### config.mk
export PLATFORM = ihp-sg13g2
export DESIGN_NAME = ram_queue_ctrl
export DESIGN_NICKNAME = d
export VERILOG_FILES = /design/src/rtl/ram_queue_ctrl.sv
export SDC_FILE = /design/constraint.sdc
export NUM_CORES = 1
export LEC_CHECK = 0
export BUFFER_PORTS_ARGS = -buffer_cell sg13g2_buf_2
export CAP_MARGIN = 40
export CORE_ASPECT_RATIO = 0.75
export CORE_MARGIN = 24
export CORE_UTILIZATION = 29
export CTS_CLUSTER_SIZE = 8
export DETAILED_ROUTE_END_ITERATION = 8
export PLACE_DENSITY = 0.81
export SLEW_MARGIN = 30
export SYNTH_ARGS = -nofsm -noshare
export SYNTH_HDL_FRONTEND = slang
export SYNTH_SLANG_ARGS = --single-unit
### constraint.sdc
create_clock -name clock -period 1.4 [get_ports clock]
set_clock_uncertainty 0.1 [all_clocks]
set_input_delay 0.07 -clock clock [delete_from_list [all_inputs] [get_ports clock]]
set_output_delay 0.07 -clock clock [all_outputs]
set_load 0.005 [all_outputs]
### src/rtl/ram_queue_ctrl.sv
// Pointer/occupancy controller for a DEPTH x WIDTH register-file queue; drives the RAM ports directly.
// Optional flow-through of an empty queue when RAM_QUEUE_FLOW_EN is defined.
module ram_queue_ctrl #(
  parameter int DEPTH  = 16,
  parameter int WIDTH  = 46,
  localparam int ADDR_W = $clog2(DEPTH)
) (
  input  logic              clock,
  input  logic              reset,
  input  logic              enq_valid,
  output logic              enq_ready,
  input  logic [WIDTH-1:0]  enq_bits,
  output logic              deq_valid,
  input  logic              deq_ready,
  output logic [WIDTH-1:0]  deq_bits,
  input  logic              flush,
  output logic [ADDR_W:0]   count,
  output logic [ADDR_W-1:0] ram_W0_addr,
  output logic              ram_W0_en,
  output logic [WIDTH-1:0]  ram_W0_data,
  output logic [ADDR_W-1:0] ram_R0_addr,
  output logic              ram_R0_en,
  input  logic [WIDTH-1:0]  ram_R0_data
);

  logic [ADDR_W-1:0] enq_ptr_q, enq_ptr_d;
  logic [ADDR_W-1:0] deq_ptr_q, deq_ptr_d;
  logic              maybe_full_q, maybe_full_d;
  logic              ptr_eq, empty, full, do_enq, do_deq;

  assign ptr_eq = (enq_ptr_q == deq_ptr_q);
  assign empty  = ptr_eq && !maybe_full_q;
  assign full   = ptr_eq && maybe_full_q;

  assign enq_ready = !full;
  assign do_deq    = !empty && deq_ready;

`ifdef RAM_QUEUE_FLOW_EN
  // An empty queue hands the producer's item straight to a ready consumer without storing it.
  logic bypass;
  assign bypass    = empty && enq_valid && deq_ready;
  assign do_enq    = enq_valid && enq_ready && !bypass;
  assign deq_valid = !empty || enq_valid;
  assign deq_bits  = empty ? enq_bits : ram_R0_data;
`else
  assign do_enq    = enq_valid && enq_ready;
  assign deq_valid = !empty;
  assign deq_bits  = ram_R0_data;
`endif

  assign ram_W0_en   = do_enq && !flush;
  assign ram_W0_addr = enq_ptr_q;
  assign ram_W0_data = enq_bits;
  assign ram_R0_en   = 1'b1;
  assign ram_R0_addr = deq_ptr_q;

  assign count = full ? (ADDR_W+1)'(DEPTH) : {1'b0, enq_ptr_q - deq_ptr_q};

  always_comb begin
    enq_ptr_d    = enq_ptr_q;
    deq_ptr_d    = deq_ptr_q;
    maybe_full_d = maybe_full_q;
    if (flush) begin
      enq_ptr_d    = '0;
      deq_ptr_d    = '0;
      maybe_full_d = 1'b0;
    end else begin
      if (do_enq) enq_ptr_d = ADDR_W'(enq_ptr_q + 1'b1);
      if (do_deq) deq_ptr_d = ADDR_W'(deq_ptr_q + 1'b1);
      if (do_enq != do_deq) maybe_full_d = do_enq;
    end
  end

  always_ff @(posedge clock or posedge reset) begin
    if (reset) begin
      enq_ptr_q    <= '0;
      deq_ptr_q    <= '0;
      maybe_full_q <= 1'b0;
    end else begin
      enq_ptr_q    <= enq_ptr_d;
      deq_ptr_q    <= deq_ptr_d;
      maybe_full_q <= maybe_full_d;
    end
  end

endmodule

Yosys cells after proc, flatten, opt, wreduce, memory -nomap -nowiden
Cells that the tools add are included.
{"block": "word_totals", "ff_bits": 9, "wordCells": 27, "mem_count": 0, "rom_bits": 0, "ram_bits": 0, "latch_bits": 0}
{"block": "classes", "n_mux": 7, "n_bitwise": 0, "n_mul": 0, "shift": 0, "n_eq_ne": 2, "magnitude_cmp": 0, "div_mod_pow": 0, "n_addsub": 3, "n_reduce_logical": 12}
{"cell": "4-bit two-way mux", "count": 4}
{"cell": "4-bit by 1-bit adder with 4-bit output, second input constant", "count": 2}
{"cell": "2-bit nonzero test", "count": 3}
{"cell": "1-bit logical AND", "count": 5}
{"cell": "5-bit two-way mux", "count": 1}
{"cell": "4-bit equality test", "count": 1}
{"cell": "1-bit zero test", "count": 4}
{"cell": "4-bit subtractor", "count": 1}
{"cell": "1-bit two-way mux", "count": 2}
{"cell": "1-bit inequality test", "count": 1}

Depth between registers and ports, before layout
Gate-level depths: netlist (run 1).
{"block": "depth", "ltp_word": 7, "depth_mapped": 5, "depth_no_buf": 5}

Worst setup path before layout (run 1)
OpenSTA, ideal clock, no wires.
{"block": "synth_timing", "path_kind": "flip-flop to flip-flop", "startpoint": "register deq_ptr_q[2] (netlist: ram_R0_addr[2])", "endpoint": "register deq_ptr_q[0] (netlist: ram_R0_addr[0])", "n_path_buf": 0, "setup_time_ns": 0.124, "t_required_ns": 1.176, "t_arrival_ns": 0.916, "stages_incl_launch_ff": 6, "slack_ns": 0.260, "cell_sequence": "dfrbpq_1 -> xor2_1 -> or4_1 -> o21ai_1 -> xor2_1 -> nor2_1"}
{"block": "synth_via", "elab_chain_len": 5}
{"element": "start, declared", "line": "27", "text": "logic [ADDR_W-1:0] deq_ptr_q, deq_ptr_d;"}
{"element": "start signal, assigned", "line": "81", "text": "deq_ptr_q <= deq_ptr_d;"}
{"element": "4-bit equality test", "line": "31", "text": "assign ptr_eq = (enq_ptr_q == deq_ptr_q);"}
{"element": "1-bit logical AND", "line": "32", "text": "assign empty = ptr_eq && !maybe_full_q;"}
{"element": "1-bit zero test", "line": "36", "text": "assign do_deq = !empty && deq_ready;"}
{"element": "1-bit logical AND", "line": "36"}
{"element": "2-bit nonzero test (no line)"}
No other way between the ends.
A chain may end at the register's enable or synchronous reset.

Worst setup path after layout (run 1)
{"block": "layout_timing", "startpoint": "register enq_ptr_q[1] (netlist: ram_W0_addr[1])", "endpoint": "output ram_W0_en"}
{"block": "layout_via", "elab_chain_len": 5}
{"element": "start, declared", "line": "26", "text": "logic [ADDR_W-1:0] enq_ptr_q, enq_ptr_d;"}
{"element": "start signal, assigned", "line": "80", "text": "enq_ptr_q <= enq_ptr_d;"}
{"element": "4-bit equality test", "line": "31"}
{"element": "1-bit logical AND", "line": "33", "text": "assign full = ptr_eq && maybe_full_q;"}
{"element": "1-bit zero test", "line": "35", "text": "assign enq_ready = !full;"}
{"element": "1-bit logical AND", "line": "46", "text": "assign do_enq = enq_valid && enq_ready;"}
{"element": "1-bit logical AND", "line": "51", "text": "assign ram_W0_en = do_enq && !flush;"}
{"element": "end, declared", "line": "19", "text": "output logic ram_W0_en,"}
No other way between the ends.

==> summary.md, run 1 <==
| Metric | Value |
|---|---|
| Initial DRC Count | `37` |
| Die X | `138 um` |
| Netlist cell types | `19` |
| # rows | `17` |
| Crit-path cells | `xor2_1, nor4_2, a21oi_1, nor2b_1, buf_2` |
| Post-Route WL | `2960 um` |
| GR Util Metal3 | `0.0439` |
| Total Routing Usage GR | `0.0243` |
| Fin Hold WS | `0.00948 ns` |
| Fraction of layout cells with a size suffix above 1 | `0.262` |
| Clk slew on worst S/H paths | `0.04 ns` |
| Gate Count Post-Synth | `165` |
| Post-route cell area | `0.00138 mm^2` |
| Clock latency on the worst-skew pair | `0.16 ns` |
| Critical path data required time | `1.23 ns` |
| Crit Path Max Fanout | `8` |
| DP Wirelength | `2410 um` |
| Initial Util | `0.304` |
| CP Data Arrival Time | `1.15 ns` |
| Overall power | `0.942 mW` |
| Mean Syn Cell Area | `10.6 um^2` |
| Post-placement setup slack | `0.150 ns` |
| Maximum clock path buffer count | `2` |
| # setup viols final | `0` |
| Bufs and invs on worst path | `1` |
| Busiest layer in global routing | `Metal2` |
| Vias in the first global route | `690` |
| CP Capture Type | `output port` |
| GR Metal4 Demand/Resource | `0.000566` |
| Gpl congestion | `0.516` |
| CTS root buffer | `buf_4` |
| Die height | `115 um` |
| # DRC | `0` |
| I/O Buffers | `20` |
| Critical Path Source Type | `flip-flop` |
| Maximum VDD drop | `4600 uV` |
| Status | `finished, final reports clean` |
| Final Worst Setup Slack | `0.0828 ns` |
| CP max stage cell | `dfrbpq_1` |
| Core area | `0.00577 mm^2` |
| CTS buffer count | `3` |
| Initial antenna violation count | `0` |
| Flops & latches, synth | `9` |
| Final critical-path share of the clock period | `0.941` |
| 1st-pass router iterations | `4` |
| Synth Flop Type | `dfrbpq_1` |
| Largest net degree at the start of global routing | `9` |
| Slew Limit Fails | `0` |
| Worst r2r src | `ram_R0_addr[2]` |
| Yosys warns | `1` |
| MaxCap Viol Count | `0` |
| H-tree lvl count | `1` |
| CP Class | `flip-flop to output port` |
| Area grow syn2layout | `-21.7%` |
| GR Overflow Total | `0` |
| Max-fanout violation count | `0` |
| PD cells | `685 mW/mm^2` |
| Fmax | `759 MHz` |
| Total die area | `0.0159 mm^2` |
| Slew @ Worst Pin | `0.273 ns` |
| Metal2 Usage GRT | `0.0538` |
| Mapped Nets | `262` |
| Top cell family by delay on the critical path | `simple AND/OR/NAND/NOR gates` |
| Per-cell routed wire length | `28.7 um` |
| Hold Vio Cnt, Final | `0` |
| # Taps | `0` |
| Area leader, netlist | `buf_1` |
| I/O pins | `206` |
| Synthesized area | `0.00176 mm^2` |
| Origin of the worst setup path | `ram_W0_addr[1]` |
| Dpl cell area | `0.00127 mm^2` |
| Minimum clock period | `1.32 ns` |
| P_leak | `276 nW` |
| Antenna-violating nets left | `0` |
| Seq/Total Area, Yosys | `0.251` |
| Drt via density | `6.26` |
| First-pass GRT wire length | `4350 um` |
| Post-synth top area share | `0.393` |
| Commonest cells post-synth | `95 x buf_1, 11 x nor2_1, 11 x xor2_1, 9 x dfrbpq_1, 6 x inv_1` |
| Crit-path max cell delay | `0.27 ns` |
| CTS tree | `done` |
| Count leader, synth | `buf_1` |
| CTS sink cnt | `9` |
| Synth top area cells | `buf_1 39%, dfrbpq_1 25%, xor2_1 9.1%` |
| N_diodes | `0` |
| Slew HR | `0.891` |
| Final net count | `201` |
| Vias | `645` |
| Hold Crit Class | `primary input to async pin` |
==> worst paths after layout <==
kind,cells past startpoint,end,slack [ns]
max,5,ram_W0_en,0.08
max reg2reg,6,ram_R0_addr[0],0.11
max in group asynchronous,3,ram_R0_addr[2],0.90
min in group clock,3,maybe_full_q,0.03
min,2,ram_R0_addr[3],0.009
min reg2reg,2,ram_W0_addr[3],0.27
==> worst reg2reg max path: stages (launching register included) <==
cell,delay (ns)
dfrbpq_1,0.24
xor2_1,0.16
buf_1,0.12
or4_1,0.22
o21ai_1,0.14
xor2_1,0.14
nor2_1,0.04
==> layout by cell type (no fill, tap or decap), types with 3 or more instances in the layout <==
cell type / netlist / routed
nand2_1: 4 / 4
inv_1: 6 / 7
nand2b_1: 5 / 5
nand4_1: 4 / 4
xor2_1: 11 / 11
buf_4: 0 / 3
buf_2: 0 / 21
dfrbpq_1: 9 / 8
o21ai_1: 4 / 4
nor2_1: 11 / 11
xnor2_1: 4 / 4
buf_1: 95 / 7
==> logic make-up (layout without fill, tap and decap cells) <==
family / Yosys count / count (layout) / synth area share
AO/OA/AOI/OAI: 7 / 7 / 0.0372
XOR/XNOR: 15 / 15 / 0.124
buffers and inverters: 101 / 39 / 0.411
flip-flops: 9 / 9 / 0.251
other: 1 / 1 / 0.00413
AND/OR/NAND/NOR: 32 / 32 / 0.173
==> flip-flops by register name, summed over array words and instances, names as in the netlist <==
signal and flops:
ram_R0_addr 4, maybe_full_q 1, ram_W0_addr 4
==> timing repair <==
item                                    in CTS  in global routing
endpoints found under the hold margin        3                  0
endpoints found under the setup margin       0                  2
setup buffers                                0                  5
resized for setup                            0                  2
hold buffers                                 1                  0
==> stage by stage <==
| step | TNS [ns] | util | instances |
|---|---|---|---|
| after floorplan | 0 | - | 165 |
| after global placement | 0 | 0.220 | 93 |
| after detailed placement | 0 | 0.220 | 93 |
| after CTS | 0 | 0.232 | 98 |
| after global routing | -0.00362 | 0.238 | 103 |
| final | 0 | 0.238 | 103 |
==> final cells by class <==
type	count	area, um^2
fillers	426	4390
multi-input cells	54	586
flip-flops and latches	9	443
repair buffers	29	258
clock buffers	3	43.5
inverters	6	32.7
tie cells	1	7.26
clock inverters	1	5.44
==> report_power, final <==
group          internal [mW]  switching [mW]  total [mW]
logic                  0.189           0.175       0.364
clock network         0.0806          0.0561       0.137
registers              0.399          0.0429       0.442
total                  0.668           0.273       0.942
==> per-layer routing <==
| metal | up-vias | wire length (um) |
|---|---|---|
| Metal5 | - | 0 |
| Metal4 | 0 | 31 |
| Metal2 | 333 | 1420 |
| Metal1 | 304 | - |
| Metal3 | 8 | 1510 |
(Power assumes the default switching activity.)
==> run 2, diff against run 1 <==
--- a/config.mk
+++ b/config.mk
@@ -9,10 +9,10 @@
 export CAP_MARGIN = 40
 export CORE_ASPECT_RATIO = 0.75
 export CORE_MARGIN = 24
-export CORE_UTILIZATION = 29
+export CORE_UTILIZATION = 26
 export CTS_CLUSTER_SIZE = 8
 export DETAILED_ROUTE_END_ITERATION = 8
-export PLACE_DENSITY = 0.81
+export PLACE_DENSITY = 0.77
 export SLEW_MARGIN = 30
 export SYNTH_ARGS = -nofsm -noshare
 export SYNTH_HDL_FRONTEND = slang
==> constraint.sdc (replaced) <==
create_clock -name clock -period 1.1 [get_ports clock]
set_clock_uncertainty 0.1 [all_clocks]
set_input_delay 0.055 -clock clock [delete_from_list [all_inputs] [get_ports clock]]
set_output_delay 0.055 -clock clock [all_outputs]
set_load 0.005 [all_outputs]
==> summary.md, run 2 (same netlist as run 1, synthesis figures left out) <==
| Metric | Value |
|---|---|
| N_diodes | `0` |
| Clock power share | `0.125` |
| Antenna-violating nets left | `0` |
| Slew HR | `0.904` |
| Critical Path Source Type | `flip-flop` |
| PD cells | `884 mW/mm^2` |
| Clk slew on worst S/H paths | `0.04 ns` |
| Clock latency on the worst-skew pair | `0.17 ns` |
| CTS buffer count | `3` |
| Die X | `143 um` |
| Crit Path Max Fanout | `3` |
| Fraction of layout cells with a size suffix above 1 | `0.369` |
| 1st-pass router iterations | `4` |
| Worst R2R Path Depth | `6` |
| Hold Crit Class | `primary input to flip-flop` |
| I/O Buffers | `20` |
| Gpl congestion | `0.467` |
| Drt via density | `5.78` |
| Minimum clock period | `1.23 ns` |
| Area grow syn2layout | `-4.96%` |
| I/O pins | `206` |
| CP Capture Type | `output port` |
| H-tree lvl count | `1` |
| GR Overflow Total | `0` |
| Total die area | `0.0170 mm^2` |
| Initial Util | `0.273` |
| Critical path data required time | `0.94 ns` |
| Sw Share | `0.297` |
| P_leak | `305 nW` |
| # rows | `18` |
| Final net count | `228` |
| Combinational fraction of design power | `0.512` |
| Max-fanout violation count | `0` |
| Core area | `0.00643 mm^2` |
| Fin util | `0.259` |
| Slew Limit Fails | `0` |
| Maximum clock path buffer count | `2` |
| Largest net degree at the start of global routing | `9` |
| # DRC | `0` |
| Setup TNS | `-1.07 ns` |
| CP Class | `flip-flop to output port` |
| First-pass GRT wire length | `5520 um` |
| CTS root buffer | `buf_4` |
| Final critical-path share of the clock period | `1.12` |
| CTS tree | `done` |
| Hold Vio Cnt, Final | `0` |
| Int Pwr | `1.04 mW` |
| CP Data Arrival Time | `1.08 ns` |
| Fmax | `810 MHz` |
| Worst hold stages | `3` |
| Initial DRC Count | `49` |
| DP Wirelength | `2870 um` |
| Initial antenna violation count | `0` |
| Commonest non-fill, non-tap cell in the layout | `buf_2` |
| Post-Route WL | `3800 um` |
| Slew @ Worst Pin | `0.240 ns` |
| Overall power | `1.48 mW` |
| Seq pwr share | `0.363` |
| Dpl cell area | `0.00140 mm^2` |
| CTS sink cnt | `9` |
| DRT Metal2 WL | `1780 um` |
| Vias | `752` |
| MaxCap Viol Count | `0` |
| RSZ-0062 raised after global routing | `yes` |
| Failing checks | `negative setup slack` |
| # Taps | `0` |
| Total Routing Usage GR | `0.0304` |
| Vias in the first global route | `812` |
| Final Worst Setup Slack | `-0.134 ns` |
| Most frequent cells in the layout | `27 x buf_2, 25 x buf_1, 11 x xor2_1` |
| Metal3 Wirelength | `1910 um` |
| Maximum VDD drop | `4140 uV` |
| Status | `finished, violations left` |
| Post-Layout Cell Count | `130` |
| Routed wl Metal4 | `108 um` |
| Per-cell routed wire length | `29.2 um` |
| Die height | `119 um` |
| Switch Pwr | `0.439 mW` |
| Placed cells | `108` |
| # setup viols final | `15` |
| Post-route cell area | `0.00167 mm^2` |
==> run 2: cell types whose count changed in the layout (fill, tap and decap cells not counted), moves of 2 or more <==
cell      before  now
buf_8          0    2
dfrbpq_2       1    7
a21oi_1        2    0
buf_1          7   25
dfrbpq_1       8    2
buf_2         21   27
a21oi_2        0    2
==> run 2: routing by layer <==
layer,global-route usage,vias to the layer above,part of all wire
Metal5,0,-,0
Metal4,0.000818,0,0.028
Metal3,0.0560,17,0.50
Metal2,0.0657,374,0.47
Metal1,-,361,-
==> run 2: area by class of cell <==
| class | count | area, um^2 |
|---|---|---|
| inverter | 6 | 32.7 |
| clock inverter | 1 | 5.44 |
| fill | 454 | 4760 |
| clock buffer | 3 | 43.5 |
| sequential | 9 | 454 |
| timing repair buffer | 56 | 506 |
| tie | 1 | 7.26 |
| multi-input combinational | 54 | 621 |
==> run 2: path summary, 6_finish.rpt <==
| path | start | endpoint | slack [ns] |
|---|---|---|---|
| max in group asynchronous | reset | ram_R0_addr[1] | 0.21 |
| min in group asynchronous | reset | ram_W0_addr[3] | 0.38 |
| worst max-delay path | ram_W0_addr[0] | count[3] | -0.13 |
| worst min-delay path | enq_valid | maybe_full_q | 0.008 |
| worst min register to register | maybe_full_q | maybe_full_q | 0.29 |
| worst max register to register | ram_W0_addr[0] | ram_R0_addr[0] | -0.10 |
==> run 2: power groups by stage <==
stage | Sequential (mW) | Combinational [mW] | Clock, mW
floorplan | 0.560 | 0.329 | 0
global placement | 0.534 | 0.539 | 0
detailed placement | 0.536 | 0.555 | 0
CTS | 0.535 | 0.630 | 0.185
global route | 0.541 | 0.837 | 0.206
finish | 0.536 | 0.756 | 0.185
==> run 2: per-stage QoR <==
| step | hold slack, ns | setup slack [ns] |
|---|---|---|
| 2_1_floorplan | 0.0635 | -0.0127 |
| 3_3_place_gp | 0.0100 | 0.00823 |
| 3_5_place_dp | 0.0100 | -0.0743 |
| 4_1_cts | 0.00504 | -0.171 |
| 5_1_grt | 0.0100 | -0.235 |
| 6_report | 0.00793 | -0.134 |
==> run 2: worst max-delay path, stage by stage, from the launching register on <==
cell and delay [ns]:
dfrbpq_2 0.19, buf_2 0.07, nand2b_2 0.11, o21ai_1 0.15, nor2_1 0.07, o21ai_1 0.10
xor2_1 0.13, buf_2 0.09
==> run 2: repair_timing <==
action	4_1_cts	5_1_grt
resized for setup	5	12
hold buffers	2	0
pin swaps	10	9
setup buffers	8	8
setup endpoints to repair	11	16
endpoints found under the hold margin	6	0
cloned	0	0
==> run 3, diff against run 2 <==
--- a/config.mk
+++ b/config.mk
@@ -8,7 +8,7 @@
 export BUFFER_PORTS_ARGS = -buffer_cell sg13g2_buf_2
 export CAP_MARGIN = 40
 export CORE_ASPECT_RATIO = 0.75
-export CORE_MARGIN = 24
+export CORE_MARGIN = 20
 export CORE_UTILIZATION = 26
 export CTS_CLUSTER_SIZE = 8
 export DETAILED_ROUTE_END_ITERATION = 8
==> summary.md, run 3 (same netlist as run 1, synthesis figures left out) <==
| Metric | Value |
|---|---|
| # setup viols final | `13` |
| CTS tree | `done` |
| Post-Route WL | `3610 um` |
| Maximum VDD drop | `3020 uV` |
| CP Class | `flip-flop to output port` |
| Minimum clock period | `1.22 ns` |
| Fmax | `818 MHz` |
| Clock latency on the worst-skew pair | `0.16 ns` |
| First-pass GRT wire length | `5330 um` |
| CP max stage cell | `nor4_2` |
| # Taps | `0` |
| Crit-path max cell delay | `0.25 ns` |
| CP Data Arrival Time | `1.07 ns` |
| Slew @ Worst Pin | `0.237 ns` |
| Fraction of layout cells with a size suffix above 1 | `0.392` |
| 1st-pass router iterations | `4` |
| Top cell family by delay on the critical path | `simple AND/OR/NAND/NOR gates` |
| Maximum clock path buffer count | `2` |
| Crit-path cells | `xor2_1, nor4_2, a21oi_2, nor2b_2, buf_2` |
| Slew HR | `0.905` |
| Largest net degree at the start of global routing | `9` |
| Drt via density | `6.17` |
| Vias | `771` |
| Per-cell routed wire length | `28.9 um` |
| Area grow syn2layout | `-6.30%` |
| Max-fanout violation count | `0` |
| CTS root buffer | `buf_4` |
| Clk slew on worst S/H paths | `0.04 ns` |
| RSZ-0062 raised after global routing | `yes` |
| Bufs and invs on worst path | `1` |
| Gpl congestion | `0.481` |
| Status | `finished, violations left` |
| Post-route cell area | `0.00165 mm^2` |
| # DRC | `0` |
| CTS buffer count | `3` |
| MaxCap Viol Count | `0` |
| # fillers | `462` |
| Initial Util | `0.273` |
| Critical Path Source Type | `flip-flop` |
| I/O Buffers | `20` |
| Crit Path Max Fanout | `4` |
| DP Wirelength | `2730 um` |
| I/O pins | `206` |
| Failing checks | `negative setup slack` |
| Vias in the first global route | `816` |
| CTS sink cnt | `9` |
| Total die area | `0.0150 mm^2` |
| Dpl cell area | `0.00140 mm^2` |
| GR Overflow Total | `0` |
| Area taken by multi-input logic gates | `626 um^2` |
| Critical path data required time | `0.94 ns` |
| Most frequent cells in the layout | `26 x buf_2, 20 x buf_1, 11 x xor2_1` |
| Slew Limit Fails | `0` |
| Hold Crit Class | `primary input to output port` |
| Fin util | `0.256` |
| CP Capture Type | `output port` |
| Final critical-path share of the clock period | `1.11` |
| # rows | `18` |
| Fin Hold WS | `0.0100 ns` |
| Core area | `0.00643 mm^2` |
| Die X | `135 um` |
| Final net count | `223` |
| PD cells | `843 mW/mm^2` |
| P_leak | `305 nW` |
| Total Routing Usage GR | `0.0328` |
| Hold Vio Cnt, Final | `0` |
| Initial antenna violation count | `0` |
| Die height | `111 um` |
| Antenna-violating nets left | `0` |
| Initial DRC Count | `53` |
| H-tree lvl count | `1` |
| N_diodes | `0` |
| Commonest non-fill, non-tap cell in the layout | `buf_2` |
| FF/Latch Area | `455 um^2` |
| Final Worst Setup Slack | `-0.122 ns` |
## run 3: stage by stage
stage	std cells	setup TNS, ns	setup slack (ns)	power, mW
2_1_floorplan	165	-0.0127	-0.0127	0.889
3_3_place_gp	108	0	0.00571	1.07
3_5_place_dp	108	-0.146	-0.0514	1.08
4_1_cts	123	-0.449	-0.101	1.33
5_1_grt	125	-1.97	-0.227	1.49
6_report	125	-0.872	-0.122	1.39
## run 3: routing by layer
layer / track usage / up-vias / share of wire / routed length (um)
Metal5: 0 / - / 0 / 0
Metal4: 0.00190 / 0 / 0.024 / 87
Metal3: 0.0601 / 19 / 0.51 / 1850
Metal2: 0.0701 / 400 / 0.46 / 1680
Metal1: - / 352 / - / -
## run 3: worst paths after layout
check	start	endpoint	slack, ns	cells after the start
min in group asynchronous	reset	ram_W0_addr[3]	0.38	3
setup reg to reg	ram_W0_addr[1]	ram_R0_addr[1]	-0.07	6
hold / removal	ram_R0_data[20]	deq_bits[20]	0.01	0
setup / recovery	ram_W0_addr[1]	ram_W0_en	-0.12	5
max in group asynchronous	reset	ram_R0_addr[1]	0.23	4
hold reg to reg	maybe_full_q	maybe_full_q	0.29	2
## run 3: what timing repair did
| item | in CTS | in global routing |
|---|---|---|
| hold endpoints to repair | 5 | 0 |
| resized for setup | 5 | 14 |
| hold buffers | 2 | 0 |
| pin swaps | 8 | 5 |
| endpoints found under the setup margin | 11 | 15 |
| setup buffers | 9 | 4 |
## run 3: power breakdown
group	switching [mW]	internal (mW)
logic	0.308	0.364
registers	0.0272	0.512
clock network	0.0739	0.103
## run 3: cell type report
| class | instances | area share |
|---|---|---|
| Timing Repair Buffer | 51 | 0.289 |
| Clock buffer | 3 | 0.0265 |
| Multi-Input combinational cell | 54 | 0.380 |
| Sequential cell | 9 | 0.277 |
| Inverter | 6 | 0.0198 |
| Tie cell | 1 | 0.00441 |
| Clock inverter | 1 | 0.00331 |
